### config.mk
export PLATFORM = ihp-sg13g2
export DESIGN_NAME = acc_icb_rd_dma
export DESIGN_NICKNAME = d
export VERILOG_FILES = /design/src/rtl/acc_icb_rd_dma.sv
export SDC_FILE = /design/constraint.sdc
export NUM_CORES = 1
export LEC_CHECK = 0
export BUFFER_PORTS_ARGS = -buffer_cell sg13g2_buf_2
export CORE_ASPECT_RATIO = 0.9
export CORE_MARGIN = 25
export CORE_UTILIZATION = 30
export DETAILED_ROUTE_END_ITERATION = 12
export PLACE_DENSITY = 0.49
export SLEW_MARGIN = 20
export SYNTH_ARGS = -nofsm -noshare
export SYNTH_HDL_FRONTEND = slang
export SYNTH_SLANG_ARGS = --single-unit
### constraint.sdc
create_clock -name clk -period 2.3 [get_ports clk]
set_input_delay 0.115 -clock clk [delete_from_list [all_inputs] [get_ports clk]]
set_output_delay 0.115 -clock clk [all_outputs]
set_load 0.01 [all_outputs]
### src/rtl/acc_icb_rd_dma.sv
// Read-DMA stage: on a rising 'running' edge, fetches LEN words from SRC_ADDR over an ICB master
// (one read outstanding) and streams them to the compute core through a small FIFO.
module acc_icb_rd_dma #(
    parameter logic [31:0] SRC_ADDR   = 32'h1004_2000,
    parameter int          LEN        = 16,
    parameter int          FIFO_DEPTH = 4
) (
    input  logic        clk,
    input  logic        rst,
    input  logic        running,
    output logic        mst_icb_cmd_valid,
    input  logic        mst_icb_cmd_ready,
    output logic [31:0] mst_icb_cmd_addr,
    output logic        mst_icb_cmd_read,
    output logic [31:0] mst_icb_cmd_wdata,
    output logic [3:0]  mst_icb_cmd_wmask,
    input  logic        mst_icb_rsp_valid,
    output logic        mst_icb_rsp_ready,
    input  logic [31:0] mst_icb_rsp_rdata,
    input  logic        mst_icb_rsp_err,
    output logic        out_valid,
    input  logic        out_ready,
    output logic [31:0] out_data,
    output logic        busy,
    output logic        done,
    output logic        err
);

    localparam int             PW      = $clog2(FIFO_DEPTH);
    localparam logic [15:0]    LEN_W   = 16'(LEN);
    localparam logic [PW:0]    DEPTH_W = (PW + 1)'(FIFO_DEPTH);
    localparam logic [PW:0]    CNT_ONE = (PW + 1)'(1);
    localparam logic [PW-1:0]  PTR_ONE = PW'(1);

    typedef enum logic [2:0] {
        S_IDLE,
        S_REQ,
        S_WAIT,
        S_DRAIN,
        S_DONE,
        S_ERR
    } state_t;

    state_t        state_q, state_d;
    logic [15:0]   cnt_q, cnt_d;
    logic          running_d_q;
    logic [PW-1:0] wr_ptr_q, wr_ptr_d;
    logic [PW-1:0] rd_ptr_q, rd_ptr_d;
    logic [PW:0]   fifo_cnt_q, fifo_cnt_d;
    logic [31:0]   fifo_mem [FIFO_DEPTH];

    logic start;
    logic cmd_hs;
    logic rsp_hs;
    logic out_hs;
    logic push;

    assign mst_icb_cmd_read  = 1'b1;
    assign mst_icb_cmd_wdata = 32'h0;
    assign mst_icb_cmd_wmask = 4'h0;

    // cnt only changes in WAIT, so the address is stable for the whole REQ phase
    assign mst_icb_cmd_addr  = SRC_ADDR + {14'd0, cnt_q, 2'b00};
    assign mst_icb_cmd_valid = (state_q == S_REQ) && (fifo_cnt_q < DEPTH_W);
    assign mst_icb_rsp_ready = (state_q == S_WAIT);

    assign out_valid = (fifo_cnt_q != '0);
    assign out_data  = fifo_mem[rd_ptr_q];

    assign busy = (state_q == S_REQ) || (state_q == S_WAIT) || (state_q == S_DRAIN);
    assign done = (state_q == S_DONE);
    assign err  = (state_q == S_ERR);

    assign start  = running & ~running_d_q;
    assign cmd_hs = mst_icb_cmd_valid & mst_icb_cmd_ready;
    assign rsp_hs = mst_icb_rsp_valid & mst_icb_rsp_ready;
    assign out_hs = out_valid & out_ready;
    assign push   = rsp_hs & ~mst_icb_rsp_err;

    always_comb begin
        state_d = state_q;
        cnt_d   = cnt_q;
        unique case (state_q)
            S_IDLE: begin
                if (start) begin
                    state_d = S_REQ;
                    cnt_d   = 16'd0;
                end
            end
            S_REQ: begin
                if (cmd_hs) begin
                    state_d = S_WAIT;
                end
            end
            S_WAIT: begin
                if (rsp_hs) begin
                    if (mst_icb_rsp_err) begin
                        state_d = S_ERR;
                    end else begin
                        cnt_d   = cnt_q + 16'd1;
                        state_d = ((cnt_q + 16'd1) == LEN_W) ? S_DRAIN : S_REQ;
                    end
                end
            end
            S_DRAIN: begin
                if (fifo_cnt_q == '0) begin
                    state_d = S_DONE;
                end
            end
            default: begin
                state_d = state_q;
            end
        endcase
    end

    always_comb begin
        wr_ptr_d   = push   ? wr_ptr_q + PTR_ONE : wr_ptr_q;
        rd_ptr_d   = out_hs ? rd_ptr_q + PTR_ONE : rd_ptr_q;
        fifo_cnt_d = fifo_cnt_q;
        unique case ({push, out_hs})
            2'b10:   fifo_cnt_d = fifo_cnt_q + CNT_ONE;
            2'b01:   fifo_cnt_d = fifo_cnt_q - CNT_ONE;
            default: fifo_cnt_d = fifo_cnt_q;
        endcase
    end

    always_ff @(posedge clk) begin
        if (rst) begin
            state_q     <= S_IDLE;
            cnt_q       <= 16'd0;
            running_d_q <= 1'b0;
            wr_ptr_q    <= '0;
            rd_ptr_q    <= '0;
            fifo_cnt_q  <= '0;
        end else begin
            state_q     <= state_d;
            cnt_q       <= cnt_d;
            running_d_q <= running;
            wr_ptr_q    <= wr_ptr_d;
            rd_ptr_q    <= rd_ptr_d;
            fifo_cnt_q  <= fifo_cnt_d;
        end
    end

    // Storage needs no reset: pointers and count define which entries are live
    always_ff @(posedge clk) begin
        if (push) begin
            fifo_mem[wr_ptr_q] <= mst_icb_rsp_rdata;
        end
    end

endmodule

==> results of run 1 <==
==> sequential cells by signal, summed over array words and instances, names as in the netlist, named ones only <==
signal / cells
fifo_mem: 128
cnt_q: 16
fifo_cnt_q: 3
state_q: 3
rd_ptr_q: 2
wr_ptr_q: 2
running_d_q: 1
==> worst max path at each step <==
stage                     slack (ns)                   endpoint                     from  cells past startpoint
after floorplan                 1.08  fifo_mem[0][10]$_DFFE_PP_  state_q[1]$_SDFFE_PP0P_                      7
after detailed placement        0.47  fifo_mem[0][18]$_DFFE_PP_  state_q[1]$_SDFFE_PP0P_                      5
after CTS                       0.46  fifo_mem[0][21]$_DFFE_PP_  state_q[1]$_SDFFE_PP0P_                      5
after global routing            0.34  fifo_mem[0][21]$_DFFE_PP_  state_q[1]$_SDFFE_PP0P_                      5
after global placement          0.52  fifo_mem[0][13]$_DFFE_PP_  state_q[1]$_SDFFE_PP0P_                      5
final                           0.52               out_data[15]                flip-flop                      4
==> cell usage after synthesis, types with 2 or more instances <==
| cell | n | area share (%) |
|---|---|---|
| dfrbpq_1 | 157 | 55 |
| mux2_1 | 132 | 17 |
| buf_1 | 87 | 4.5 |
| mux4_1 | 32 | 8.7 |
| a21oi_1 | 31 | 2.0 |
| nor2_1 | 30 | 1.6 |
| o21ai_1 | 17 | 1.1 |
| inv_1 | 14 | 0.54 |
| buf_8 | 13 | 2.2 |
| nand3_1 | 12 | 0.78 |
| nand2_1 | 8 | 0.41 |
| nand4_1 | 8 | 0.62 |
| nand3b_1 | 7 | 0.63 |
| nor3_1 | 7 | 0.45 |
| xnor2_1 | 7 | 0.73 |
| buf_2 | 6 | 0.39 |
| and2_1 | 5 | 0.32 |
| nor4_1 | 5 | 0.39 |
| xor2_1 | 4 | 0.41 |
| nand2b_1 | 3 | 0.19 |
| nor3_2 | 3 | 0.35 |
| or3_1 | 3 | 0.27 |
| and4_1 | 2 | 0.21 |
| buf_4 | 2 | 0.21 |
| nor2_2 | 2 | 0.16 |
| nor2b_1 | 2 | 0.13 |
==> power by group <==
group	switching (mW)	internal (mW)	total, mW
registers	0.117	4.17	4.29
clock network	0.929	2.06	3.00
logic	0.447	0.636	1.08
==> routing by layer <==
layer	part of all wire (%)	vias to the layer above	global-route usage, %	wire, um
Metal2	50	2170	11.1	13400
Metal1	-	2683	-	-
Metal4	0.74	0	0	199
Metal3	49	32	9.18	13300
Metal5	0	-	0	0
==> stage by stage <==
| step | worst slack (ns) | util (%) | std cells | power (mW) |
|---|---|---|---|---|
| after floorplan | 1.08 | - | 814 | 4.99 |
| after global placement | 0.524 | 34.4 | 839 | 5.40 |
| after detailed placement | 0.472 | 34.4 | 839 | 5.39 |
| after CTS | 0.458 | 39.0 | 925 | 8.47 |
| after global routing | 0.339 | 39.0 | 925 | 8.71 |
| final | 0.521 | 39.0 | 925 | 8.37 |
==> area by class of cell <==
type,count,area share [%]
Sequential cell,157,43.4
Multi-Input combinational cell,327,29.3
Timing Repair Buffer,167,9.83
Tie cell,208,8.51
Clock buffer,49,8.48
Inverter,14,0.430
Clock inverter,3,0.0920
==> cell families (layout without fill, tap and decap cells) <==
kind of cell | after synthesis | after routing
flops | 157 | 157
compound gates | 50 | 50
other cells | 2 | 208
mux | 164 | 164
xor+xnor | 11 | 11
buf+inv | 122 | 233
simple gates | 102 | 102
==> timing repair <==
action | 4_1_cts | 5_1_grt
hold buffers | 34 | 0
endpoints found under the hold margin | 133 | 0
setup buffers | 0 | 0
==> worst register-to-register path, stage by stage (launching register included) <==
cell and delay (ns):
dfrbpq_1 0.23, nor2b_2 0.18, nand3_1 0.34, nor3_2 0.46, buf_2 0.27, mux2_1 0.19
==> impl_metrics.csv, run 1 <==
group,metric,value,unit
sta,period_needed,1.78,ns
sta,setup_viol_count_final,0,
placement,io_buffers,94,
worst_hold_path,whs_endpoint,"fifo_cnt_q[2]$_SDFFE_PP0P_",
die,nWellTaps,0,
global_routing,antenna_found_initial,0,
synthesis,synth.area.mux_share,25.8,%
finish,num_antenna_cells,0,
pwr,leakage,1850,nW
critical_path,crit_type,"flip-flop to output port",
critical_path,cp-start-kind,"flip-flop",
sta,drv_fanout,1,
cts,cts_max_level,5,
cts,cts_root_buffer,"buf_8",
cts,cts_resized,0,
sta,worst_pin_slew,0.441,ns
finish,area_delta_synth_final,26.7,%
finish,fin_nets,963,
critical_path,slowest_delay,0.33,ns
cts,cts_made_buffers,49,
die,die-area,70800,sq um
synthesis,syn_inst,608,
routing,dr.pass1.iters,4,
cts,cts_tree,"built",
synthesis,synth_xor_area_share,1.14,%
synthesis,synthSimpleGateAreaFrac,6.91,%
pwr,p_per_area,472,nW/um^2
sta,hold_viol_final,0,
die,num_rows,53,
worst_hold_path,worstHoldPathCells,4,
critical_path,critPathMaxFanout,8,
finish,drive_gt1_share,17.4,%
global_routing,grt.total_usage,5.04,%
critical_path,arrival,1.66,ns
sta,timing.slew.headroom,82.4,%
sta,fin_tns_setup,0,ns
critical_path,path_buf_inv,3,
finish,multi_input_area,5200,sq um
pwr,peakVddDrop,4900,uV
status,outcome,"finished with violations",
sta,fin_crit_sh,77.4,%
die,io_pins,146,
placement,gp_congestion,0.526,
job,maxCapViolCount,0,
synthesis,syn_area,14000,sq um
routing,drcViolationCount,0,
sta,fmax,562,MHz
die,placeableCoreArea,45500,sq um
critical_path,r2r_slack,0.52,ns
synthesis,syn_avg_cell_area,23.0,sq um
critical_path,rr_worst_depth,5,
die,floorplan.die.height,255,um
cts,cts_buffer_depth,3,
die,die_w,278,um
synthesis,yosysSeqAreaShare,54.9,%
finish,final_cell_mix,"tiehi, dfrbpq_1, mux2_1, buf_2, tielo",
critical_path,crit_chain,"buf_4 > buf_1 > mux4_1 > buf_2",
global_routing,grt_max_degree,17,
die,initial_utilization,30.8,%
cts,clock_latency,0.37,ns
synthesis,netlist-cell-type-count,35,
finish,regArea,7690,sq um
synthesis,synth-compound-area-share,3.28,%
sta,fin_skew,0.0154,ns
finish,final_common_cell,"tiehi",
critical_path,crit_required,2.18,ns
critical_path,reg2reg_from,"state_q[1]$_SDFFE_PP0P_",
global_routing,grt_pass1_wl,40.5,mm
routing,viasPerCell,5.28,
global_routing,grt-ovfl-total,0,
synthesis,dominantRegCellSynth,"dfrbpq_1",
worst_hold_path,hold_class,"input pin to flip-flop",
sta,hold_ws,0.0546,ns
routing,wire_per_inst,29.1,um
synthesis,synth-seq-cells,157,
finish,design_area,17700,sq um
status,violations,"fanout limit",
synthesis,synth_warnings,1,
placement,dp_hpwl,20.2,mm
finish,fillers,2751,
worst_hold_path,hp-start,"out_ready",
synthesis,synth_comb_area_leader,"multiplexers",
placement,postPlaceCellArea,15700,sq um
routing,drtAntennaViolNets,0,
cts,cts_sinks,157,
critical_path,end_kind,"output port",
sta,rsz0062_at_grt,"no",
routing,vias,4885,
cts,cts.clk_slew.worst_paths,0.03,ns
global_routing,grt_pass1_vias,5517,
routing,drtIter0Drc,176,
routing,routed_wirelength,26.9,mm
sta,drv_slew,0,
critical_path,cp_top_family,"buffers and inverters",
critical_path,rr_endpoint,"fifo_mem[0][14]$_DFFE_PP_",
critical_path,cpMaxStageDelayCell,"mux4_1",
No activity file was read; power rests on OpenSTA's default activity.
==> run 2: changes to the inputs <==
==> constraint.sdc (replaced) <==
create_clock -name clk -period 1.7 [get_ports clk]
set_input_delay 0.085 -clock clk [delete_from_list [all_inputs] [get_ports clk]]
set_output_delay 0.085 -clock clk [all_outputs]
set_load 0.01 [all_outputs]
==> run 2 against run 1 <==
  * Routed wire length decreased by 1.2%
  * Largest cell class unchanged
  * Sequential power up 35%
  * The run still ends with fanout limit unresolved
  * Sequential share of layout area down 0.33 points
  * Combinational power rose by 36%
==> impl_metrics.csv, run 2 (same netlist as run 1, synthesis figures left out) <==
group,metric,value,unit
finish,fin_nets,975,
finish,top_regs,"fifo_mem x128, cnt_q x16",
finish,largest-register,"fifo_mem",
routing,vias,4791,
finish,final_cell_mix,"tiehi, dfrbpq_1, mux2_1, buf_2, tielo",
global_routing,grt_max_degree,17,
global_routing,grt-ovfl-total,0,
routing,routed_wirelength,26.6,mm
die,io_pins,146,
die,die-area,70800,sq um
sta,setup_viol_count_final,0,
cts,cts_max_level,5,
pwr,peakVddDrop,5330,uV
placement,dp_hpwl,20.1,mm
finish,largest_reg_flops,128,
finish,design_area,17900,sq um
finish,drive_gt1_share,18.5,%
critical_path,crit_type,"flip-flop to output port",
cts,clock_latency,0.37,ns
finish,num_antenna_cells,0,
routing,dr.pass1.iters,4,
sta,hold_viol_final,0,
sta,timing.slew.headroom,83.6,%
sta,fmax,642,MHz
sta,fin_tns_setup,0,ns
status,outcome,"finished with violations",
placement,gp_congestion,0.524,
finish,final_common_cell,"tiehi",
sta,period_needed,1.56,ns
global_routing,grt.total_usage,4.99,%
routing,wire_per_inst,28.3,um
critical_path,arrival,1.47,ns
die,nWellTaps,0,
routing,drtIter0Drc,138,
global_routing,antenna_found_initial,0,
routing,viasPerCell,5.11,
routing,drcViolationCount,0,
sta,worst_pin_slew,0.412,ns
sta,drv_fanout,1,
pwr,p_per_area,634,nW/um^2
finish,area_delta_synth_final,27.7,%
critical_path,r2r_slack,0.24,ns
die,initial_utilization,30.8,%
cts,cts_setup_buffers,0,
placement,io_buffers,94,
cts,cts_tree,"built",
cts,cts_buffer_depth,3,
pwr,leakage,1840,nW
die,placeableCoreArea,45500,sq um
critical_path,rr_worst_depth,6,
sta,rsz0062_at_grt,"no",
die,num_rows,53,
global_routing,grt_pass1_vias,5487,
placement,postPlaceCellArea,15800,sq um
sta,fin_skew,0.0164,ns
critical_path,reg2reg_from,"state_q[1]$_SDFFE_PP0P_",
status,violations,"fanout limit",
critical_path,cp-start-kind,"flip-flop",
cts,cts_sinks,157,
critical_path,end_kind,"output port",
cts,cts_root_buffer,"buf_8",
die,die_w,278,um
critical_path,rr_endpoint,"fifo_mem[0][4]$_DFFE_PP_",
critical_path,crit_required,1.62,ns
cts,cts_resized,0,
global_routing,grt_pass1_wl,40.0,mm
critical_path,critPathMaxFanout,8,
worst_hold_path,worstHoldPathCells,5,
sta,drv_slew,0,
cts,cts.clk_slew.worst_paths,0.03,ns
job,maxCapViolCount,0,
routing,drtAntennaViolNets,0,
worst_hold_path,hp-start,"mst_icb_rsp_err",
cts,cts_made_buffers,49,
sta,fin_crit_sh,91.6,%
worst_hold_path,hold_class,"input pin to flip-flop",
worst_hold_path,whs_endpoint,"state_q[1]$_SDFFE_PP0P_",
die,floorplan.die.height,255,um
run 2: cell types whose count changed in the layout (fill, tap and decap cells not counted), sizes merged:
cell         previous run  this run
buf                   182       192
dlygate4sd3            34        36
run 2: layer usage:
layer / vias up / share of wire (%) / GRT usage (%) / wire, um
Metal5: - / 0 / 0 / 0
Metal4: 0 / 0.090 / 0 / 24
Metal3: 6 / 48 / 8.81 / 12700
Metal2: 2084 / 52 / 11.4 / 13800
Metal1: 2701 / - / - / -
run 2: report_power, final:
part | total, mW | internal (mW) | switching [mW]
Combinational | 1.47 | 0.870 | 0.602
Sequential | 5.80 | 5.64 | 0.160
Clock | 4.07 | 2.79 | 1.27
Total | 11.3 | 9.30 | 2.04
run 2: cell type report:
type                    count  area (sq um)
inverters                  14          76.2
clock inverters             3          16.3
clock buffers              49          1500
repair buffers            179          1880
multi-input cells         327          5200
fillers                  2725         27600
flip-flops and latches    157          7690
tie cells                 208          1510
run 2: critical path: stages, from the launching register on:
cell,delay [ns]
dfrbpq_1,0.39
buf_1,0.32
mux4_1,0.30
buf_2,0.09
run 2: timing repair:
action / in CTS / in global routing
hold endpoints to repair: 133 / 0
setup endpoints to repair: 0 / 0
hold buffers: 36 / 0
run 2: worst max path at each step:
stage                                  from                         to  slack (ns)  cells past startpoint
global placement    state_q[1]$_SDFFE_PP0P_  fifo_mem[1][13]$_DFFE_PP_        0.24                      7
finish                            flip-flop               out_data[11]        0.14                      3
global route                      flip-flop                out_data[3]        0.04                      4
floorplan           state_q[1]$_SDFFE_PP0P_  fifo_mem[0][10]$_DFFE_PP_        0.48                      7
CTS                               flip-flop               out_data[11]        0.04                      3
detailed placement  state_q[1]$_SDFFE_PP0P_  fifo_mem[1][13]$_DFFE_PP_        0.21                      7
run 2: stage by stage:
| step | cells | utilization [%] | hold slack, ns | power [mW] | setup WS (ns) |
|---|---|---|---|---|---|
| after floorplan | 814 | - | 0.175 | 6.75 | 0.484 |
| after global placement | 849 | 34.7 | 0.262 | 7.30 | 0.238 |
| after detailed placement | 849 | 34.7 | 0.254 | 7.30 | 0.213 |
| after CTS | 937 | 39.3 | 0.0373 | 11.5 | 0.0372 |
| after global routing | 937 | 39.3 | 0.0821 | 11.8 | 0.0369 |
| final | 937 | 39.3 | 0.0636 | 11.3 | 0.143 |
